===== src/rtl/ir_fetch_sequencer.sv =====
`timescale 1ns/1ps
// ir_fetch_sequencer
// Sequences a two-byte instruction fetch from an 8-bit memory port into the
// 16-bit instruction register, stepping the program counter after each byte.
// The control unit issues one Fetch request (or a Clear), and this block
// drives the IR and PC control strobes. Memory reads are bounded by a wait
// counter; if a byte does not arrive in time, the block reports Timeout.
//
// Ports
//   Clock, Reset        rising-edge clock, asynchronous active-low reset
//   Fetch, Clear        requests, sampled only while idle (Clear wins)
//   MemRd               read strobe, high while waiting for a byte
//   MemValid, MemData   byte return from memory
//   IR_E/IR_FunSel/IR_LH/IR_Input   IR controls and registered byte
//   PC_E/PC_FunSel      PC controls (11 = increment)
//   Busy, Done, Timeout status: not idle, completion pulse, sticky error
//   state_dbg           current FSM state, for observation only
//
// Memory handshake: MemRd is the request and MemValid the response. A byte
// transfers on a rising edge where MemRd and MemValid are both high. MemValid
// is ignored whenever MemRd is low. MemRd is never withdrawn before a byte
// arrives, except when the wait budget runs out.
module ir_fetch_sequencer #(
  parameter int TIMEOUT_CYCLES = 15,
  parameter int CNT_W          = 4
) (
  input  logic             Clock,
  input  logic             Reset,
  input  logic             Fetch,
  input  logic             Clear,
  output logic             MemRd,
  input  logic             MemValid,
  input  logic [7:0]       MemData,
  output logic             IR_E,
  output logic [1:0]       IR_FunSel,
  output logic             IR_LH,
  output logic [7:0]       IR_Input,
  output logic             PC_E,
  output logic [1:0]       PC_FunSel,
  output logic             Busy,
  output logic             Done,
  output logic             Timeout,
  output logic [2:0]       state_dbg
);

  typedef enum logic [2:0] {
    S_IDLE   = 3'd0,
    S_CLR    = 3'd1,
    S_REQ_L  = 3'd2,
    S_LOAD_L = 3'd3,
    S_REQ_H  = 3'd4,
    S_LOAD_H = 3'd5,
    S_DONE   = 3'd6,
    S_ERR    = 3'd7
  } state_t;

  // The counter holds the number of wait cycles already spent on the current
  // byte, so the last allowed read cycle is the one where it equals this value.
  localparam logic [CNT_W-1:0] LAST_WAIT = CNT_W'(TIMEOUT_CYCLES - 1);

  state_t           state, state_nxt;
  logic [CNT_W-1:0] wait_cnt, wait_cnt_nxt;
  logic [7:0]       ir_input_nxt;
  logic             timeout_nxt;

  always_ff @(posedge Clock or negedge Reset) begin
    if (!Reset) begin
      state    <= S_IDLE;
      wait_cnt <= '0;
      IR_Input <= 8'h00;
      Timeout  <= 1'b0;
    end else begin
      state    <= state_nxt;
      wait_cnt <= wait_cnt_nxt;
      IR_Input <= ir_input_nxt;
      Timeout  <= timeout_nxt;
    end
  end

  always_comb begin
    state_nxt    = state;
    wait_cnt_nxt = wait_cnt;
    ir_input_nxt = IR_Input;
    timeout_nxt  = Timeout;
    MemRd        = 1'b0;
    IR_E         = 1'b0;
    IR_FunSel    = 2'b00;
    IR_LH        = 1'b0;
    PC_E         = 1'b0;
    PC_FunSel    = 2'b00;
    Done         = 1'b0;
    Busy         = (state != S_IDLE);

    case (state)
      S_IDLE: begin
        if (Clear) begin
          state_nxt = S_CLR;
        end else if (Fetch) begin
          state_nxt    = S_REQ_L;
          timeout_nxt  = 1'b0;
          wait_cnt_nxt = '0;
        end
      end
      S_CLR: begin
        // IR_FunSel stays 00: a plain IR clear.
        IR_E      = 1'b1;
        state_nxt = S_IDLE;
      end
      S_REQ_L, S_REQ_H: begin
        MemRd = 1'b1;
        if (MemValid) begin
          ir_input_nxt = MemData;
          state_nxt    = (state == S_REQ_L) ? S_LOAD_L : S_LOAD_H;
        end else if (wait_cnt == LAST_WAIT) begin
          state_nxt = S_ERR;
        end else begin
          wait_cnt_nxt = wait_cnt + 1'b1;
        end
      end
      S_LOAD_L: begin
        IR_E         = 1'b1;
        IR_FunSel    = 2'b01;
        PC_E         = 1'b1;
        PC_FunSel    = 2'b11;
        state_nxt    = S_REQ_H;
        wait_cnt_nxt = '0;
      end
      S_LOAD_H: begin
        IR_E      = 1'b1;
        IR_FunSel = 2'b01;
        IR_LH     = 1'b1;
        PC_E      = 1'b1;
        PC_FunSel = 2'b11;
        state_nxt = S_DONE;
      end
      S_DONE: begin
        Done      = 1'b1;
        state_nxt = S_IDLE;
      end
      S_ERR: begin
        // A low byte already loaded (failure on the high byte) is left in
        // place, and the PC keeps its single increment.
        timeout_nxt = 1'b1;
        state_nxt   = S_IDLE;
      end
      default: state_nxt = S_IDLE;
    endcase
  end

  assign state_dbg = state;

endmodule


===== config.mk =====
export PLATFORM = ihp-sg13g2
export DESIGN_NAME = ir_fetch_sequencer
export DESIGN_NICKNAME = d
export VERILOG_FILES = /design/src/rtl/ir_fetch_sequencer.sv
export SDC_FILE = /design/constraint.sdc
export NUM_CORES = 1
export LEC_CHECK = 0
export ABC_AREA = 1
export BUFFER_PORTS_ARGS = -buffer_cell sg13g2_buf_2
export CORE_AREA = 18 18 81 84
export CTS_BUF_LIST = sg13g2_buf_4
export DETAILED_ROUTE_END_ITERATION = 12
export DIE_AREA = 0 0 99 102
export GPL_TIMING_DRIVEN = 0
export PLACE_DENSITY = 0.68
export SYNTH_ARGS = -nofsm -noshare
export SYNTH_HDL_FRONTEND = slang
export SYNTH_SLANG_ARGS = --single-unit

===== constraint.sdc =====
create_clock -name Clock -period 1.75 [get_ports Clock]
set_input_delay 0.0875 -clock Clock [delete_from_list [all_inputs] [get_ports Clock]]
set_output_delay 0.0875 -clock Clock [all_outputs]
set_load 0.02 [all_outputs]

===== ihp-sg13g2_excerpts/config.mk =====
# From ihp-sg13g2/config.mk (excerpt)
# A value set with ?= is a default, which the design's own settings replace.
export DONT_USE_CELLS += \
sg13g2_lgcp_1 \
sg13g2_sighold \
sg13g2_slgcp_1 \
sg13g2_dfrbp_2
export CORE_MARGIN ?= 17.5
export PLACE_DENSITY ?= 0.65
export MIN_ROUTING_LAYER    ?= Metal2
export MAX_ROUTING_LAYER    ?= Metal5

===== ihp-sg13g2_excerpts/tech.lef =====
# From ihp-sg13g2/lef/sg13g2_tech.lef (excerpt)
LAYER Metal2
  TYPE ROUTING ;
  DIRECTION VERTICAL ;
  PITCH 0.48 ;
  WIDTH 0.20 ;
END Metal2
LAYER Metal3
  TYPE ROUTING ;
  DIRECTION HORIZONTAL ;
  PITCH 0.42 ;
  WIDTH 0.20 ;
END Metal3
LAYER Metal4
  TYPE ROUTING ;
  DIRECTION VERTICAL ;
  PITCH 0.48 ;
  WIDTH 0.20 ;
END Metal4
LAYER Metal5
  TYPE ROUTING ;
  DIRECTION HORIZONTAL ;
  PITCH 0.42 ;
  WIDTH 0.20 ;
END Metal5
# From ihp-sg13g2/lef/sg13g2_stdcell.lef (excerpt)
SITE CoreSite
  CLASS CORE ;
  SIZE 0.48 BY 3.78 ;
END CoreSite

===== ihp-sg13g2_excerpts/setRC.tcl =====
# From ihp-sg13g2/setRC.tcl (excerpt)
# Resistance in kohm and capacitance in pF, per um of wire. Final timing uses extracted values instead.
set_layer_rc -layer Metal2 -resistance 2.53519E-03 -capacitance 1.69121E-04
set_layer_rc -layer Metal3 -resistance 1.54329E-03 -capacitance 1.82832E-04
set_layer_rc -layer Metal4 -resistance 6.31424E-04 -capacitance 1.66454E-04
set_layer_rc -layer Metal5 -resistance 6.84051E-04 -capacitance 8.57431E-05
set_wire_rc -signal -resistance 2.07259E-03 -capacitance 1.73072E-04
set_wire_rc -clock -resistance 2.48603E-03 -capacitance 1.44812E-04

===== ihp-sg13g2_excerpts/cells.lib =====
/* An excerpt, not the whole library; the values are those that the flow read. It holds, for a
   selection of cell families, the type with the most total area after synthesis (run 1). It also
   covers part of the worst setup path after layout (run 1). Delay tables are given for some arcs of
   that path, cut to the rows and columns near its slews and loads. The other tables are samples,
   cut to their first index points. Other cells, attributes and tables are omitted. */
/* ihp-sg13g2/lib/sg13g2_stdcell_typ_1p20V_25C.lib */
library (sg13g2_stdcell_typ_1p20V_25C) {
  delay_model : table_lookup;
  capacitive_load_unit (1,pf);
  leakage_power_unit : "1pW";
  time_unit : "1ns";
  voltage_unit : "1V";
  input_threshold_pct_fall : 50;
  input_threshold_pct_rise : 50;
  nom_temperature : 25;
  nom_voltage : 1.2;
  output_threshold_pct_fall : 50;
  output_threshold_pct_rise : 50;
  slew_lower_threshold_pct_fall : 20;
  slew_lower_threshold_pct_rise : 20;
  slew_upper_threshold_pct_fall : 80;
  slew_upper_threshold_pct_rise : 80;
  operating_conditions (sg13g2_stdcell_typ_1p20V_25C) {
    process : 1;
    temperature : 25;
    voltage : 1.2;
  }
  power_lut_template (POWER_7x7ds1) {
    variable_1 : input_transition_time;
    variable_2 : total_output_net_capacitance;
  }
  lu_table_template (TIMING_DELAY_7x7ds1) {
    variable_1 : input_net_transition;
    variable_2 : total_output_net_capacitance;
  }
  power_lut_template (passive_POWER_7x1ds1) {
    variable_1 : input_transition_time;
  }
  cell (sg13g2_a21oi_2) {
    area : 14.5152;
    pin (Y) {
      direction : "output";
      function : "!((A1*A2)+B1)";
      timing () {
        related_pin : "A2";
        timing_sense : negative_unate;
        timing_type : combinational;
        cell_rise (TIMING_DELAY_7x7ds1) {
          index_1 ("0.0966, 0.174, 0.3294");
          index_2 ("0.001, 0.0468");
          values ( \
            "0.0785486, 0.218856", \
            "0.0945351, 0.246691", \
            "0.115043, 0.29586" \
          );
        }
      }
    }
    pin (A1) {
      direction : "input";
      capacitance : 0.00581304;
    }
    pin (A2) {
      direction : "input";
      capacitance : 0.00608028;
    }
    pin (B1) {
      direction : "input";
      capacitance : 0.00564011;
    }
  }
  cell (sg13g2_buf_1) {
    area : 7.2576;
    pin (X) {
      direction : "output";
      function : "A";
      timing () {
        related_pin : "A";
        timing_sense : positive_unate;
        timing_type : combinational;
        cell_fall (TIMING_DELAY_7x7ds1) {
          index_1 ("0.0186, 0.0966, 0.174");
          index_2 ("0.0234, 0.039, 0.0648");
          values ( \
            "0.107891, 0.142774, 0.200168", \
            "0.142136, 0.177085, 0.234525", \
            "0.163464, 0.198522, 0.256115" \
          );
        }
      }
    }
    pin (A) {
      direction : "input";
      capacitance : 0.00226339;
    }
  }
  cell (sg13g2_buf_4) {
    area : 14.5152;
    pin (X) {
      direction : "output";
      function : "A";
      timing () {
        related_pin : "A";
        timing_sense : positive_unate;
        timing_type : combinational;
        cell_fall (TIMING_DELAY_7x7ds1) {
          index_1 ("0.0186, 0.0966, 0.174");
          index_2 ("0.001, 0.0936, 0.156");
          values ( \
            "0.0624446, 0.126646, 0.162059", \
            "0.0998451, 0.165055, 0.200625", \
            "0.124525, 0.191821, 0.227359" \
          );
        }
      }
    }
    pin (A) {
      direction : "input";
      capacitance : 0.00370215;
    }
  }
  cell (sg13g2_dfrbpq_1) {
    area : 48.9888;
    cell_leakage_power : 510.516;
    pin (Q) {
      direction : "output";
      function : "IQ";
      timing () {
        related_pin : "CLK";
        timing_sense : non_unate;
        timing_type : rising_edge;
        cell_rise (TIMING_DELAY_7x7ds1) {
          index_1 ("0.0186, 0.0966");
          index_2 ("0.0234, 0.039");
          values ( \
            "0.221556, 0.264872", \
            "0.259702, 0.303134" \
          );
        }
      }
    }
    pin (CLK) {
      direction : "input";
      capacitance : 0.00276968;
      internal_power () {
        rise_power (passive_POWER_7x1ds1) {
          index_1 ("0.0186, 0.0966");
          values ( \
            "0.0110468, 0.0106605" \
          );
        }
      }
    }
    pin (D) {
      direction : "input";
      capacitance : 0.00141962;
    }
    pin (RESET_B) {
      direction : "input";
      capacitance : 0.00508666;
    }
    ff (IQ,IQN) {
      clear : "RESET_B'";
      clocked_on : "CLK";
      next_state : "D";
    }
  }
  cell (sg13g2_inv_1) {
    area : 5.4432;
    cell_leakage_power : 63.0032;
    pin (Y) {
      direction : "output";
      function : "!(A)";
    }
    pin (A) {
      direction : "input";
      capacitance : 0.00286745;
    }
  }
  cell (sg13g2_nand2_1) {
    area : 7.2576;
    cell_leakage_power : 81.2456;
    pin (Y) {
      direction : "output";
      function : "!(A*B)";
      internal_power () {
        related_pin : "B";
        rise_power (POWER_7x7ds1) {
          index_1 ("0.0186, 0.0966");
          index_2 ("0.001, 0.0234");
          values ( \
            "0.00191815, 0.00206323", \
            "0.00176814, 0.00192937" \
          );
        }
      }
    }
    pin (A) {
      direction : "input";
      capacitance : 0.00288593;
    }
    pin (B) {
      direction : "input";
      capacitance : 0.00297812;
    }
  }
  cell (sg13g2_nand2_2) {
    area : 10.8864;
    pin (Y) {
      direction : "output";
      function : "!(A*B)";
      timing () {
        related_pin : "A";
        timing_sense : negative_unate;
        timing_type : combinational;
        cell_fall (TIMING_DELAY_7x7ds1) {
          index_1 ("0.0966, 0.174, 0.3294");
          index_2 ("0.001, 0.0468");
          values ( \
            "0.0486642, 0.169885", \
            "0.0604594, 0.205843", \
            "0.0763355, 0.262417" \
          );
        }
      }
      timing () {
        related_pin : "B";
        timing_sense : negative_unate;
        timing_type : combinational;
        cell_fall (TIMING_DELAY_7x7ds1) {
          index_1 ("0.0966, 0.174");
          index_2 ("0.001, 0.0468, 0.078");
          values ( \
            "0.0573555, 0.170153, 0.237361", \
            "0.0707263, 0.201703, 0.271956" \
          );
        }
      }
    }
    pin (A) {
      direction : "input";
      capacitance : 0.00559162;
    }
    pin (B) {
      direction : "input";
      capacitance : 0.00571313;
    }
  }
  cell (sg13g2_nor2_1) {
    area : 7.2576;
    cell_leakage_power : 82.9235;
    pin (Y) {
      direction : "output";
      function : "!(A+B)";
    }
    pin (A) {
      direction : "input";
      capacitance : 0.00304068;
    }
    pin (B) {
      direction : "input";
      capacitance : 0.00291906;
    }
  }
  cell (sg13g2_o21ai_1) {
    area : 9.072;
    cell_leakage_power : 126.64;
    pin (Y) {
      direction : "output";
      function : "!((A1+A2)*B1)";
      timing () {
        related_pin : "A2";
        timing_sense : negative_unate;
        timing_type : combinational;
        cell_rise (TIMING_DELAY_7x7ds1) {
          index_1 ("0.0966, 0.174, 0.3294");
          index_2 ("0.001, 0.0234");
          values ( \
            "0.0878974, 0.251992", \
            "0.108542, 0.286795", \
            "0.138326, 0.351492" \
          );
        }
      }
    }
    pin (A1) {
      direction : "input";
      capacitance : 0.00337155;
    }
    pin (A2) {
      direction : "input";
      capacitance : 0.0033406;
    }
    pin (B1) {
      direction : "input";
      capacitance : 0.00320963;
    }
  }
}

Word level (Yosys, flattened, before mapping)
Index checks and enable logic that the tools add are counted.
- register bits after elaboration: 16
- bits of input ports: 13
- output and inout bits: 22
- logic and storage cells: 52
- $add $sub $neg: 1
- eq/ne operators: 14
- mux-type cells: 21
- reduce and logical (&&, ||, !) cells: 12
- operator list (cell ; number):
    $mux 4 ; 4
    $mux 3 ; 5
    $pmux 3 s5 ; 1
    $eq 3x3->1 const B ; 4
    $pmux 4 s3 ; 1
    $mux 1 ; 8
    $ne 2x2->1 const B ; 4
    $eq 3x2->1 const B ; 2
    $ne 3x3->1 const B ; 2
    $reduce_bool 3->1 ; 2
    $reduce_or 3->1 ; 2
    $reduce_and 5->1 ; 1
    $add 4x1->4 const B ; 1
    $eq 4x4->1 const B ; 1
    $reduce_and 2->1 ; 2
    $reduce_or 2->1 ; 2
    $eq 3x1->1 const B ; 1
    $logic_not 3->1 ; 1
    $reduce_and 3->1 ; 1
    $mux 2 ; 1
    $pmux 1 s2 ; 1
    $reduce_bool 2->1 ; 1

Logic depth before layout (Yosys ltp)
Gate-level depths: netlist (run 1).
- word-level depth: 4
- gate-level depth with buffers: 8

Worst setup path before layout (run 1)
No wires, ideal clock.
- path kind: reg2out
- start point: register state[0], in the netlist state_dbg[0]
- end point: output port IR_FunSel[0]
- arrival: 0.945 ns
- slack: 0.718 ns
- cell stages (with the launch flop): 4
- cell sequence: dfrbpq_1 -> inv_1 -> nor3_1 -> buf_1
- cells in the longest elaborated chain, start to end: 3
- elaborated cells on any way between the ends: 4
- classes of those cells: eq/ne (2); mux (1); reduce/logical (1)
- RTL lines (element ; RTL line ; RTL):
    start: declaration ; 61 ; state_t state, state_nxt;
    start signal: assignment ; 73 ; state <= state_nxt;
    $eq 3x3->1 / $eq 3x2->1 (equally long branches) ; 94 ; case (state)
    $reduce_or 2->1 (no line) (*) ; -- ;
    $mux 1 (*) ; 94 ;
    end: declaration ; 35 ; output logic [1:0] IR_FunSel,
Every way passes the cells marked *; elsewhere a longest branch is shown, timed or not.

Final worst setup path (run 1)
- start point: register state[2], in the netlist state_dbg[2]
- end point: register IR_Input[3]
- cells in the longest elaborated chain, start to end: 3
- elaborated cells on any way between the ends: 4
- classes of those cells: eq/ne (2); reduce/logical (2)
- RTL lines (element ; RTL line ; RTL):
    $eq 3x2->1 / $eq 3x3->1 (equally long branches) ; 94 ;
    $reduce_or 2->1 (*) ; 94 ;
    $reduce_and 2->1 (no line) (*) ; -- ;
    end signal: assignment ; 75 ; IR_Input <= ir_input_nxt;
    end: declaration ; 37 ; output logic [7:0] IR_Input,
Marks and branches as above.
A chain may end at the register's enable or synchronous reset.

The excerpt's cells in the synthesized netlist (run 1)
- cells by type (cell type ; number ; area of all instances (um^2)):
    dfrbpq_1 ; 16 ; 783.8
    nand2_1 ; 30 ; 217.7
    nor2_1 ; 17 ; 123.4
    o21ai_1 ; 13 ; 117.9
    inv_1 ; 17 ; 92.5
    nand2_2 ; 5 ; 54.4
    buf_1 ; 4 ; 29.0
    a21oi_2 ; 1 ; 14.5
    buf_4 ; 1 ; 14.5
    types not in the excerpt (9) ; 18 ; 177.8
    total ; 122 ; 1625.7

Cell delays on the worst setup path of the routed design (run 1)
Loads are pin plus wire capacitance. Wire resistance can move a delay away from a plain table lookup.
- path kind: reg2reg
- launch clock arrival: 0.1827 ns
- arc by arc (cell type ; pins ; transitions ; wire delay to the input (ns) ; input transition (ns) ; fanout ; load (pF) ; cell delay (ns)):
    dfrbpq_1 ; CLK to Q ; rise to rise ; 0.0000 ; 0.0362 ; 7 ; 0.0361 ; 0.2651
    nand2_2 ; B to Y ; rise to fall ; 0.0003 ; 0.1515 ; 5 ; 0.0265 ; 0.1365
    a21oi_2 ; A2 to Y ; fall to rise ; 0.0004 ; 0.1016 ; 5 ; 0.0257 ; 0.1554
    nand2_2 ; A to Y ; rise to fall ; 0.0001 ; 0.1372 ; 7 ; 0.0299 ; 0.1388
    buf_4 ; A to X ; fall to fall ; 0.0005 ; 0.1171 ; 3 ; 0.0111 ; 0.1136
    buf_1 ; A to X ; fall to fall ; 0.0000 ; 0.0270 ; 8 ; 0.0342 ; 0.1355
    o21ai_1 ; A2 to Y ; fall to rise ; 0.0002 ; 0.1112 ; 1 ; 0.0042 ; 0.1153
- arrival: 1.2443 ns
- data required time: 1.7996 ns
- slack: 0.5553 ns

==> impl_summary.md, run 1 <==
Status
The run finished with clean final reports.

Setup path
For this run, the slowest stage of the critical path takes 0.27 ns. The largest fanout on the critical path is 8. In this run the critical register-to-register path is launched from state_dbg[2]. The startpoint kind of the worst setup timing path is a flip-flop.

Data on the critical path is required at its endpoint by 1.80 ns. The number of buffers and inverters on the critical path is 2. The internal reg-to-reg setup slack is 0.56 ns. The worst register-to-register path ends at IR_Input[3].

The most numerous cell type found on the critical path is sg13g2_nand2_2. Measured in cells, the most critical reg-to-reg path has a length of 6. Grouping stages by cell kind, the critical path spends the most delay in simple AND/OR/NAND/NOR gates.

The signal on the critical path passes through nand2_2 > a21oi_2 > nand2_2 > buf_4 > buf_1 > o21ai_1. STA classifies the critical path endpoint as a flip-flop. The slowest stage of the critical path is the sg13g2_dfrbpq_1 cell. The setup path with the least slack is of type reg -> reg.

The arrival time reported for the critical path endpoint is 1.24 ns.

Timing
The final cycle utilization of the critical path is between 60% and 70%. The final-report hold violation count is 0. The number of max-fanout violations in the final report came to 0. The post-route setup TNS is 0 ns. The final worst clock skew is 0.00144 ns. Timing would allow up to 837 MHz.

For the pin with the worst max-slew slack, the measured transition is 0.233 ns. For the finished layout, the period the worst path requires is 1.19 ns. Setup repair after global routing left no endpoint under its margin. The worst slew slack as a fraction of its limit is 90.7%.

Setup violations remaining at the end of the flow were counted as 0. The number of slew-limit violations in the final report is 0. Setup slack closes at around 0.56 ns. Hold is met by 0.0740 ns.

Synthesis
Ranked by total cell area, the synthesized netlist is headed by sg13g2_dfrbpq_1 (48%), sg13g2_nand2_1 (13%), sg13g2_nor2_1 (7.6%), sg13g2_o21ai_1 (7.3%), sg13g2_inv_1 (5.7%). The average instance in the mapped netlist occupies 13.3 sq um. The portion of the post-synthesis area used by sequential elements is 48.2%. In this run the biggest area consumer among cell types represents roughly half of the synthesized area. The mapped netlist covers 1630 sq um. The flip-flop and latch count after synthesis is 16.

The synthesized design spends more area on one cell type than any other, namely sg13g2_dfrbpq_1. For this run, the number of Yosys warnings is 1. The post-synth net total is 135. In the synthesized netlist, the number of instances is approximately 120. The number of library cell types mapped by synthesis is 18.

Place
Port buffering added 33 buffers. The placer congestion estimate is 0.508. Summed over all nets, the half-perimeter wirelength after detailed placement is 2.77 mm.

Before CTS, the worst setup slack after placement is 0.564 ns. The placed instances occupy a cell area of between 1500 and 2000 sq um.

Die
The area of the die is 10100 sq um. Across the placement rows, the number of tap cells is 0. Row generation in the floorplan step produced 17 rows.

The boundary pin count is 35. The region available for standard cell placement spans 4010 sq um. The starting density of the core is between 40% and 50%. Measured along the x axis, the die boundary spans 99 microns. In this run the vertical extent of the chip is 102 microns.

Cells and area
The count of antenna diodes in the layout is 0. The net count of the finished layout is 178. The top cell types in the final layout, fill and taps aside, are sg13g2_buf_2 (33), sg13g2_nand2_1 (30), sg13g2_nor2_1 (17), sg13g2_inv_1 (17), sg13g2_dfrbpq_1 (16). The most common cell after layout, fill and taps aside is sg13g2_buf_2. The filler cell count is 247. The fraction of layout instances using a drive strength above 1 is 28.8%. The area overhead of the layout relative to synthesis is 24.2%. The core occupancy in the finished layout is 50.4%.

The area of all placed cells without fillers is 2020 sq um.

Clock network
TritonCTS created 5 clock buffers. TritonCTS built the clock tree. CTS built an H-tree with a depth of 2. The buffer type at the clock tree root is sg13g2_buf_4. Buffers added to address setup during post-CTS repair amount to 0. After clock tree synthesis, the clock-pin slew on the worst setup and hold paths is roughly 0.04 ns. The clock insertion delay at the later pin of the skew report is around 0.18 ns.

The longest clock path from root to sink contains 2 buffers. Post-CTS repair changed the size of 0 cells. Counting every sink on the clock net gives 16.

The quantity of hold-fixing buffers added after cts is 0.

Global route
The total global routing track utilization is 5.34%. The number of global-route vias before repair is 916. The total overflow left after global routing is 0. The pin count of the biggest net entering global routing is 9.

The first global-routing pass estimated slightly below 6 mm of wire. The number of antenna violations at the first check in global routing is 0.

Detailed routing
In the routed design, unresolved DRC markers number 0. The first routing iteration left 31 violations. Dividing the detail-routed wire length by the instance count gives 20.7 microns. The routed design has about 3.4 mm of wire. The iteration count of the initial detailed-routing pass is 3. The routed layout has 836 vias. After detailed routing, the number of vias per cell comes to about 5.

The number of routed nets with antenna violations is 0.

Power and ir drop
In this run the power density over the cells is between 800 and 900 nW/um^2. IR analysis of the VDD net gives a maximum drop of about 0.0048 V. The leakage component of the power is 134 nW.

Min path
In this run the worst hold path is classified as in -> reg. The number of cells on the worst hold path is 3. The worst min-delay path endpoint is IR_Input[7]. The worst hold path begins at MemData[7].

Flow run
The total of max-cap violations is 0.
## cell type report
type	instances	area [sq um]	share of cell area, %
sequential	16	784	38.8
multi-input combinational	82	688	34.1
timing repair buffer	36	321	15.9
inverter	18	103	5.12
clock buffer	5	72.6	3.59
buffer	5	43.5	2.16
tie	1	7.26	0.359
## cell usage after synthesis (all sizes together)
cell type,number
buf,5
o21ai,13
tielo,1
dfrbpq,16
a21oi,5
nand3,4
inv,18
xnor2,2
nand4,1
nor2b,1
nand2,35
nor2,18
nor3,3
## metrics by stage
stage          std cells  total power, mW
5_1_grt              163             1.76
6_report             163             1.63
2_1_floorplan        122             1.19
3_3_place_gp         155             1.43
3_5_place_dp         158             1.45
4_1_cts              163             1.64
## metal layers
layer	up-vias	wire length (microns)	track usage [%]
Metal4	0	14	0
Metal5	-	0	0
Metal3	4	1680	8.84
Metal1	471	-	-
Metal2	361	1680	12.9
## kinds of logic (layout without fill, tap and decap cells)
kind of cell	after synthesis	in the layout	share of synthesized area [%]
other	1	1	0.446
DFF	16	16	48.2
AOI/OAI and AO/OA	18	18	10.4
xor gates and xnor gates	2	2	1.79
buffers and inverters	23	64	9.04
and+or+nand+nor	62	62	30.1
## worst max path at each step
stage,cells after the start,to,slack [ns],from
after floorplan,3,IR_FunSel[0],0.72,state_dbg[0]
after global placement,7,wait_cnt[0],0.73,state_dbg[0]
after detailed placement,6,IR_Input[0],0.56,state_dbg[2]
after CTS,6,IR_Input[0],0.55,state_dbg[2]
after global routing,6,IR_Input[0],0.42,state_dbg[2]
final,6,IR_Input[3],0.56,state_dbg[2]
## flip-flops by register name, indices dropped and copies added, names as in the netlist
| register | count |
|---|---|
| IR_Input | 8 |
| state_dbg | 3 |
| wait_cnt | 4 |
| Timeout | 1 |
## power breakdown
| group | switching (mW) | internal, mW | total, mW |
|---|---|---|---|
| Sequential | 0.0809 | 0.693 | 0.774 |
| Combinational | 0.416 | 0.249 | 0.665 |
| Clock | 0.0837 | 0.105 | 0.188 |
| Total | 0.581 | 1.05 | 1.63 |
## worst reg2reg max path, stage delays in order, from the launching register on
cell,delay (ns)
sg13g2_dfrbpq_1,0.27
sg13g2_nand2_2,0.14
sg13g2_a21oi_2,0.16
sg13g2_nand2_2,0.14
sg13g2_buf_4,0.11
sg13g2_buf_1,0.14
sg13g2_o21ai_1,0.12
No activity file was read; power rests on OpenSTA's default activity.
==> run 2, diff against run 1 <==
==> constraint.sdc (replaced) <==
create_clock -name Clock -period 1.24 [get_ports Clock]
set_input_delay 0.062 -clock Clock [delete_from_list [all_inputs] [get_ports Clock]]
set_output_delay 0.062 -clock Clock [all_outputs]
set_load 0.02 [all_outputs]
==> run 2 against run 1 <==
  * Via count grew 1.6%
  * Power grew 42%
  * Clock skew is essentially flat
  * Count of clock-buffer cells in the layout is the same
  * Routed wire length grew 1.2%
  * Utilization grew 0.63 points
  * Non-clock buffer count grew 3
  * Combinational power grew 43%
  * Sequential cell count is the same
  * Largest cell class unchanged
  * Highest routed layer unchanged
==> impl_summary.md, run 2 (synthesis gave the netlist of run 1 again) <==
Status
The run finished with clean final reports.

Clock network
Clock latency on the worst-skew pair, taken at its later pin, is 0.18 ns. The clock sink count is 16. The CTS H-tree depth is 2. In this run the deepest clock path goes through 2 buffers.

After clock tree synthesis, the clock-pin slew on the worst setup and hold paths is 0.03 ns. After clock tree synthesis, the flow added hold-fix buffers numbering 0. The buffer type at the clock tree root is sg13g2_buf_4. The CTS tree is built. The total clock buffers created by CTS is 5.

Power and ir drop
IR analysis of the VDD net gives a maximum drop of 0.00809 V. The overall power of the completed layout is 2.32 mW. The analysis attributes to net switching a power of 0.823 mW.

The internal portion of total power is 1.49 mW. Combinational cells account for roughly two fifths of the total power. In this run switching power makes up a little over a third of total power. For this design the ratio of total power to cell area is 1130 nW/um^2. The clock group share of total power is 11.5%. For this design the static power due to leakage is about 130 nW.

Sequential cells burn a little under half of the power.

Die
Pin placement for this block handled 35 I/O pins. The number of tap cells added at floorplan is 0. The placement row count is 17. The x dimension of the die is around 100 microns. The floorplan step defined a die boundary enclosing 10100 sq um. The vertical die dimension is 102 microns.

The area of the core region is 4010 sq um. The starting density of the core is 40.5%.

Min path
The class of the tightest hold or removal check is in -> async.

Cells and area
The most common cell after layout, fill and taps aside is sg13g2_buf_2. From synthesis to final layout, the design area changed by 25.8%. Fill cells in the final layout number 246. The non-filler instance count after layout is 166. The core occupancy in the finished layout is about half. The register with the most flip-flops in the layout has 8 of them.

More flip-flops sit in one register than any other, and that register is IR_Input. The library cells used most frequently in the layout, excluding fill and tap cells, are sg13g2_buf_2 (33), sg13g2_nand2_1 (30), sg13g2_nor2_1 (17), sg13g2_inv_1 (17), sg13g2_dfrbpq_1 (14). Registers take 787 sq um.

The net count of the finished layout is 181. The multi-input logic area is 688 sq um. The fraction of layout instances using a drive strength above 1 is roughly 30%. The count of antenna diodes in the layout is 0.

Place
The number of buffers inserted by port buffering is 33. After detailed placement, the design holds a cell count of 158. The estimated wirelength of the detail-placed design is approximately 2.8 mm. The placer congestion estimate is 0.508.

Timing
The number of max-fanout violations in the final report was 0. In this run the tightest slew margin relative to its limit is 90.4%. The setup violation total in the final timing report is 0. The transition at the pin with the smallest max-transition slack is 0.241 ns. The number of slew-limit violations in the final report is 0. The worst hold margin is 0.0483 ns.

The final-report hold violation count is 0. The highest achievable clock rate is roughly 900 MHz. Adding up every negative setup slack in the final design gives 0 ns. The final worst clock skew is 0.00104 ns. The final cycle utilization of the critical path is 88.5%.

The final critical-path required period is 1.10 ns. Setup repair after global routing left no endpoint under its margin.

Detailed routing
After detailed routing, the number of vias per cell comes to 5.11. The number of vias in the routed layout is 849. The detailed router finished its first iteration with 28 violations. For this run, the detailed router's first-pass iteration total came to 3. The count of nets left with antenna violations once routing finished came out at 0.

For this run, design rule violations remaining after detail routing come to 0. Dividing the detail-routed wire length by the instance count gives 20.6 microns. The routed design has 3.42 mm of wire.

Global route
The first global-routing pass estimated 5.80 mm of wire. The total global routing track utilization is 5.34%. The pin count of the biggest net entering global routing is 9.

Summed over all layers, the global routing overflow is 0. The number of antenna violations at the first check in global routing came to 0. The number of global-route vias before repair is 916.

Setup path
The worst register-to-register path ends at IR_Input[3]. The startpoint kind of the worst setup timing path is a flip-flop. The startpoint identified for the worst register-to-register timing path is state_dbg[1]. The cell depth of the worst flop-to-flop path is 7.

The worst setup path is captured at a primary output. Across all register-to-register paths, the minimum setup slack is 0.15 ns. The critical path is of the reg -> out type. For the worst setup path, the data required time is 1.18 ns.

Data on the critical path arrives at its endpoint at 1.04 ns. The largest fanout on the critical path is 8. In this run the worst setup path begins at state_dbg[0].

Flow run
The total of max-cap violations is 0.
run 2: cell types whose count changed in the layout (fill, tap and decap cells not counted), sizes merged:
cell  delta
buf      +3
run 2: how the worst max path moves through the flow:
| stage | endpoint | slack, ns |
|---|---|---|
| after floorplan | IR_FunSel[0] | 0.23 |
| after global placement | wait_cnt[0] | 0.22 |
| after detailed placement | IR_Input[0] | 0.05 |
| after CTS | IR_Input[0] | 0.04 |
| after global routing | PC_FunSel[1] | 0.006 |
| final | PC_FunSel[1] | 0.14 |
run 2: layout make-up:
class / count / area share (%)
flip-flops and latches: 16 / 38.5
multi-input cells: 82 / 33.6
repair buffers: 39 / 16.8
inverters: 18 / 5.06
clock buffers: 5 / 3.55
plain buffers: 5 / 2.13
tie cells: 1 / 0.355
run 2: critical path: stages (launching register included):
cell             delay, ns
sg13g2_dfrbpq_1       0.27
sg13g2_inv_1          0.15
sg13g2_nor3_1         0.21
sg13g2_buf_1          0.12
sg13g2_buf_2          0.10
run 2: per-stage QoR:
stage	setup slack (ns)	instance area [sq um]
2_1_floorplan	0.233	1630
3_3_place_gp	0.224	1930
3_5_place_dp	0.0540	1950
4_1_cts	0.0425	2020
5_1_grt	0.00628	2040
6_report	0.143	2040
run 2: what timing repair did:
action,4_1_cts,5_1_grt
endpoints found under the setup margin,0,6
hold endpoints to repair,0,0
resized for setup,0,2
setup buffers,0,3
run 2: power by group through the flow:
| stage | sequential, mW | clock (mW) | combinational (mW) |
|---|---|---|---|
| 2_1_floorplan | 1.17 | 0 | 0.502 |
| 3_3_place_gp | 1.09 | 0 | 0.922 |
| 3_5_place_dp | 1.10 | 0 | 0.954 |
| 4_1_cts | 1.10 | 0.274 | 0.950 |
| 5_1_grt | 1.12 | 0.300 | 1.08 |
| 6_report | 1.10 | 0.265 | 0.953 |
run 2: routing by layer:
metal   vias to the layer above  GRT usage, %  wire (microns)
Metal3                        4          8.84            1700
Metal1                      477             -               -
Metal4                        0             0              14
Metal2                      368          12.9            1710
Metal5                        -             0               0
==> run 3, diff against run 2 <==
--- a/config.mk
+++ b/config.mk
@@ -9,9 +9,11 @@
 export BUFFER_PORTS_ARGS = -buffer_cell sg13g2_buf_2
 export CORE_AREA = 18 18 81 84
 export CTS_BUF_LIST = sg13g2_buf_4
+export CTS_CLUSTER_DIAMETER = 50
 export DETAILED_ROUTE_END_ITERATION = 12
 export DIE_AREA = 0 0 99 102
 export GPL_TIMING_DRIVEN = 0
+export MAX_ROUTING_LAYER = Metal4
 export PLACE_DENSITY = 0.68
 export SYNTH_ARGS = -nofsm -noshare
 export SYNTH_HDL_FRONTEND = slang
==> run 3 against run 2 <==
  * Non-clock buffer count did not move
  * Die area did not move
  * Worst hold slack improved by 0.00069 ns
  * Sequential cell count did not move
  * Global-route usage rose by 2.0 points
  * First-iteration DRC count fell by 14%
  * Utilization did not move
  * Clock power barely moved
  * Final area did not move
  * Clock skew barely moved
  * Routed wire length fell by 0.35%
  * Critical endpoint unchanged
  * Largest power group unchanged
==> impl_summary.md, run 3 (synthesis gave the netlist of run 1 again) <==
Status
The run finished with clean final reports.

Place
The estimated wirelength of the detail-placed design is 2.77 mm. The pre-CTS setup slack is 0.0540 ns. The number of buffers inserted by port buffering is 33. The cell count after placement is 158. The congestion estimate from routability-driven global placement came to about 0.63. Summing all placed instances gives a cell area of 1950 sq um.

Global route
The first-pass GRT wire length is ~5.8 mm. The total global routing track utilization is 7.31%. The aggregate global routing overflow is 0. The pin count of the biggest net entering global routing is 9. The number of antenna violations at the first check in global routing came to 0.

The number of global-route vias before repair is 918.

Detailed routing
The sum of routed wire segments on Metal2 is approximately 1.7 mm. After detailed routing, the number of remaining DRC violations is 0. The wire length on Metal3 is 1.69 mm.

The final routed wire length divided by cell count is 20.5 microns. The count of nets left with antenna violations once routing finished came out at 0. The final layout contains routed wiring with a total length of 3.40 mm. The routed layout has 852 vias.

In the detailed route, the total length drawn on Metal4 is 21 microns. The vias per cell is 5.13. In this run, the number of DRC markers left after iteration 0 of detailed routing was 24. The first detailed-routing pass ran for 3 iterations. The highest metal layer with signal wires is Metal4.

Cells and area
The sequential standard cell area is slightly below 800 sq um. The non-filler instance count after layout is 166. Fill cells in the final layout number 246. Leaving out fill and tap cells, the most frequent cell in the layout is sg13g2_buf_2. In the final layout, the multi-input gates occupy 688 sq um. In the layout the commonest cells are sg13g2_buf_2 (33), sg13g2_nand2_1 (30), sg13g2_nor2_1 (17), sg13g2_inv_1 (17), sg13g2_dfrbpq_1 (14). The core occupancy in the finished layout is 51.0%.

Of the cells placed in the final design, the portion with a size suffix greater than 1 is 29.5%. Ranked by flip-flop count, first place goes to IR_Input. Relative to the synthesized area, the layout overhead comes to 25.8%. The net count of the finished layout is 181. The count of antenna diodes in the layout is 0. With fillers left out, the area of the finished cells amounts to 2040 sq um. The register with the most flip-flops in the layout has 8 of them.

Clock network
The number of buffers on the longest clock path is 2. The CTS H-tree depth is 2. Counting the buffers created by CTS gives 5. At the later pin of the worst-skew pair, clock insertion delay measures ~0.18 ns.

The clock sink count is 16. The quantity of hold-fixing buffers added after cts is 0. The CTS tree is built. Clock-pin slew was measured on the worst setup and hold paths at 0.03 ns. The buffer type at the clock tree root is sg13g2_buf_4.

Timing
Setup slack closes at 0.143 ns. The final worst clock skew is 0.000990 ns. The number of max-fanout violations in the final report came to 0. The final-report hold violation count is 0. Setup repair after global routing left no endpoint under its margin. The final critical-path required period is 1.10 ns. The final cycle utilization of the critical path is 88.4%.

For this run, the top clock speed supported by timing is 912 MHz. Measured against its own limit, the worst slew margin works out to between 90% and 100%. Setup violations remaining at the end of the flow were counted as 0. For the pin with the worst max-slew slack, the measured transition is 0.232 ns. On the final layout, the worst hold slack is 0.0490 ns.

The post-route setup TNS is 0 ns. The number of slew-limit violations in the final report is 0.

Power and ir drop
The switching portion of total power is 35.5%. IR analysis of the VDD net gives a maximum drop of 0.00808 V. The power per cell area is roughly 1100 nW/um^2.

Internal power comes to 1.49 mW. The clock group share of total power is 11.4%. The proportion of power drawn by flip-flops and latches is 47.4%.

The net switching power figure is 0.821 mW. The leakage component of the power is between 100 and 150 nW. The overall power of the completed layout is 2.31 mW.

The combinational power share is about two fifths.

Die
The die covers 10100 sq um. The die is 102 microns tall. The starting density of the core is 40.5%.

The area of the core region is 4010 sq um. 35 I/O pins were placed. The flow inserted 0 tap cells. The x dimension of the die is 99 microns. The placement row count is 17.

Setup path
The launch point of the worst reg-to-reg path is state_dbg[1]. Along the worst path, the maximum fanout reaches 8. The category of the worst setup path capture point is a primary output.

The top cell family by delay on the critical path is buffers and inverters. The start-to-end type of the worst setup path is reg -> out. The library cell contributing the largest single delay on the critical path is sg13g2_dfrbpq_1.

The cell depth of the worst flop-to-flop path is 7. The data required time of the critical path is roughly 1.2 ns. In this design, the stage delay of the slowest critical-path cell is 0.27 ns. The signal on the critical path passes through inv_1 > nor3_1 > buf_1 > buf_2. The startpoint kind of the worst setup timing path is a flip-flop. The worst reg2reg path endpoint is IR_Input[0]. The number of buffers and inverters on the critical path is 3.

The arrival time reported for the critical path endpoint is 1.03 ns. Setup slack on the worst reg-to-reg path comes out at 0.15 ns.

Min path
The tightest min-delay check is of the in -> async type.

Flow run
The tool flagged a number of max-cap violations equal to 0.
-- run 3: layer usage --
metal / GRT usage, % / vias to the layer above
Metal5: - / -
Metal2: 12.6 / 371
Metal3: 8.88 / 4
Metal1: - / 477
Metal4: 0 / 0
-- run 3: power groups by stage --
| stage | Sequential (mW) | Combinational [mW] | Clock [mW] |
|---|---|---|---|
| 2_1_floorplan | 1.17 | 0.502 | 0 |
| 6_report | 1.10 | 0.952 | 0.265 |
| 5_1_grt | 1.12 | 1.08 | 0.298 |
| 3_3_place_gp | 1.09 | 0.922 | 0 |
| 4_1_cts | 1.10 | 0.950 | 0.274 |
| 3_5_place_dp | 1.10 | 0.954 | 0 |
-- run 3: final cells by class --
class | instances | share of cell area (%)
inverters | 18 | 5.06
repair buffers | 39 | 16.8
clock buffers | 5 | 3.55
multi-input cells | 82 | 33.6
plain buffers | 5 | 2.13
flip-flops and latches | 16 | 38.5
tie cells | 1 | 0.355
-- run 3: worst register-to-register path: cells and delay by family, from the launching register on --
kind	cells	stage delay (ns)
compound gates	2	0.26
flops	1	0.23
buf+inv	3	0.27
simple gates	2	0.19
-- run 3: worst max path at each step --
stage / startpoint / endpoint / slack (ns) / cells after the start
3_5_place_dp: state_dbg[2] / IR_Input[0] / 0.05 / 6
6_report: state_dbg[0] / PC_FunSel[1] / 0.14 / 4
2_1_floorplan: state_dbg[0] / IR_FunSel[0] / 0.23 / 3
4_1_cts: state_dbg[2] / IR_Input[0] / 0.04 / 6
5_1_grt: state_dbg[0] / PC_FunSel[1] / 0.008 / 4
3_3_place_gp: state_dbg[0] / wait_cnt[0] / 0.22 / 7
-- run 3: what timing repair did --
item / in CTS / in global routing
setup buffers: 0 / 3
gates resized for setup: 0 / 2
endpoints found under the setup margin: 0 / 6
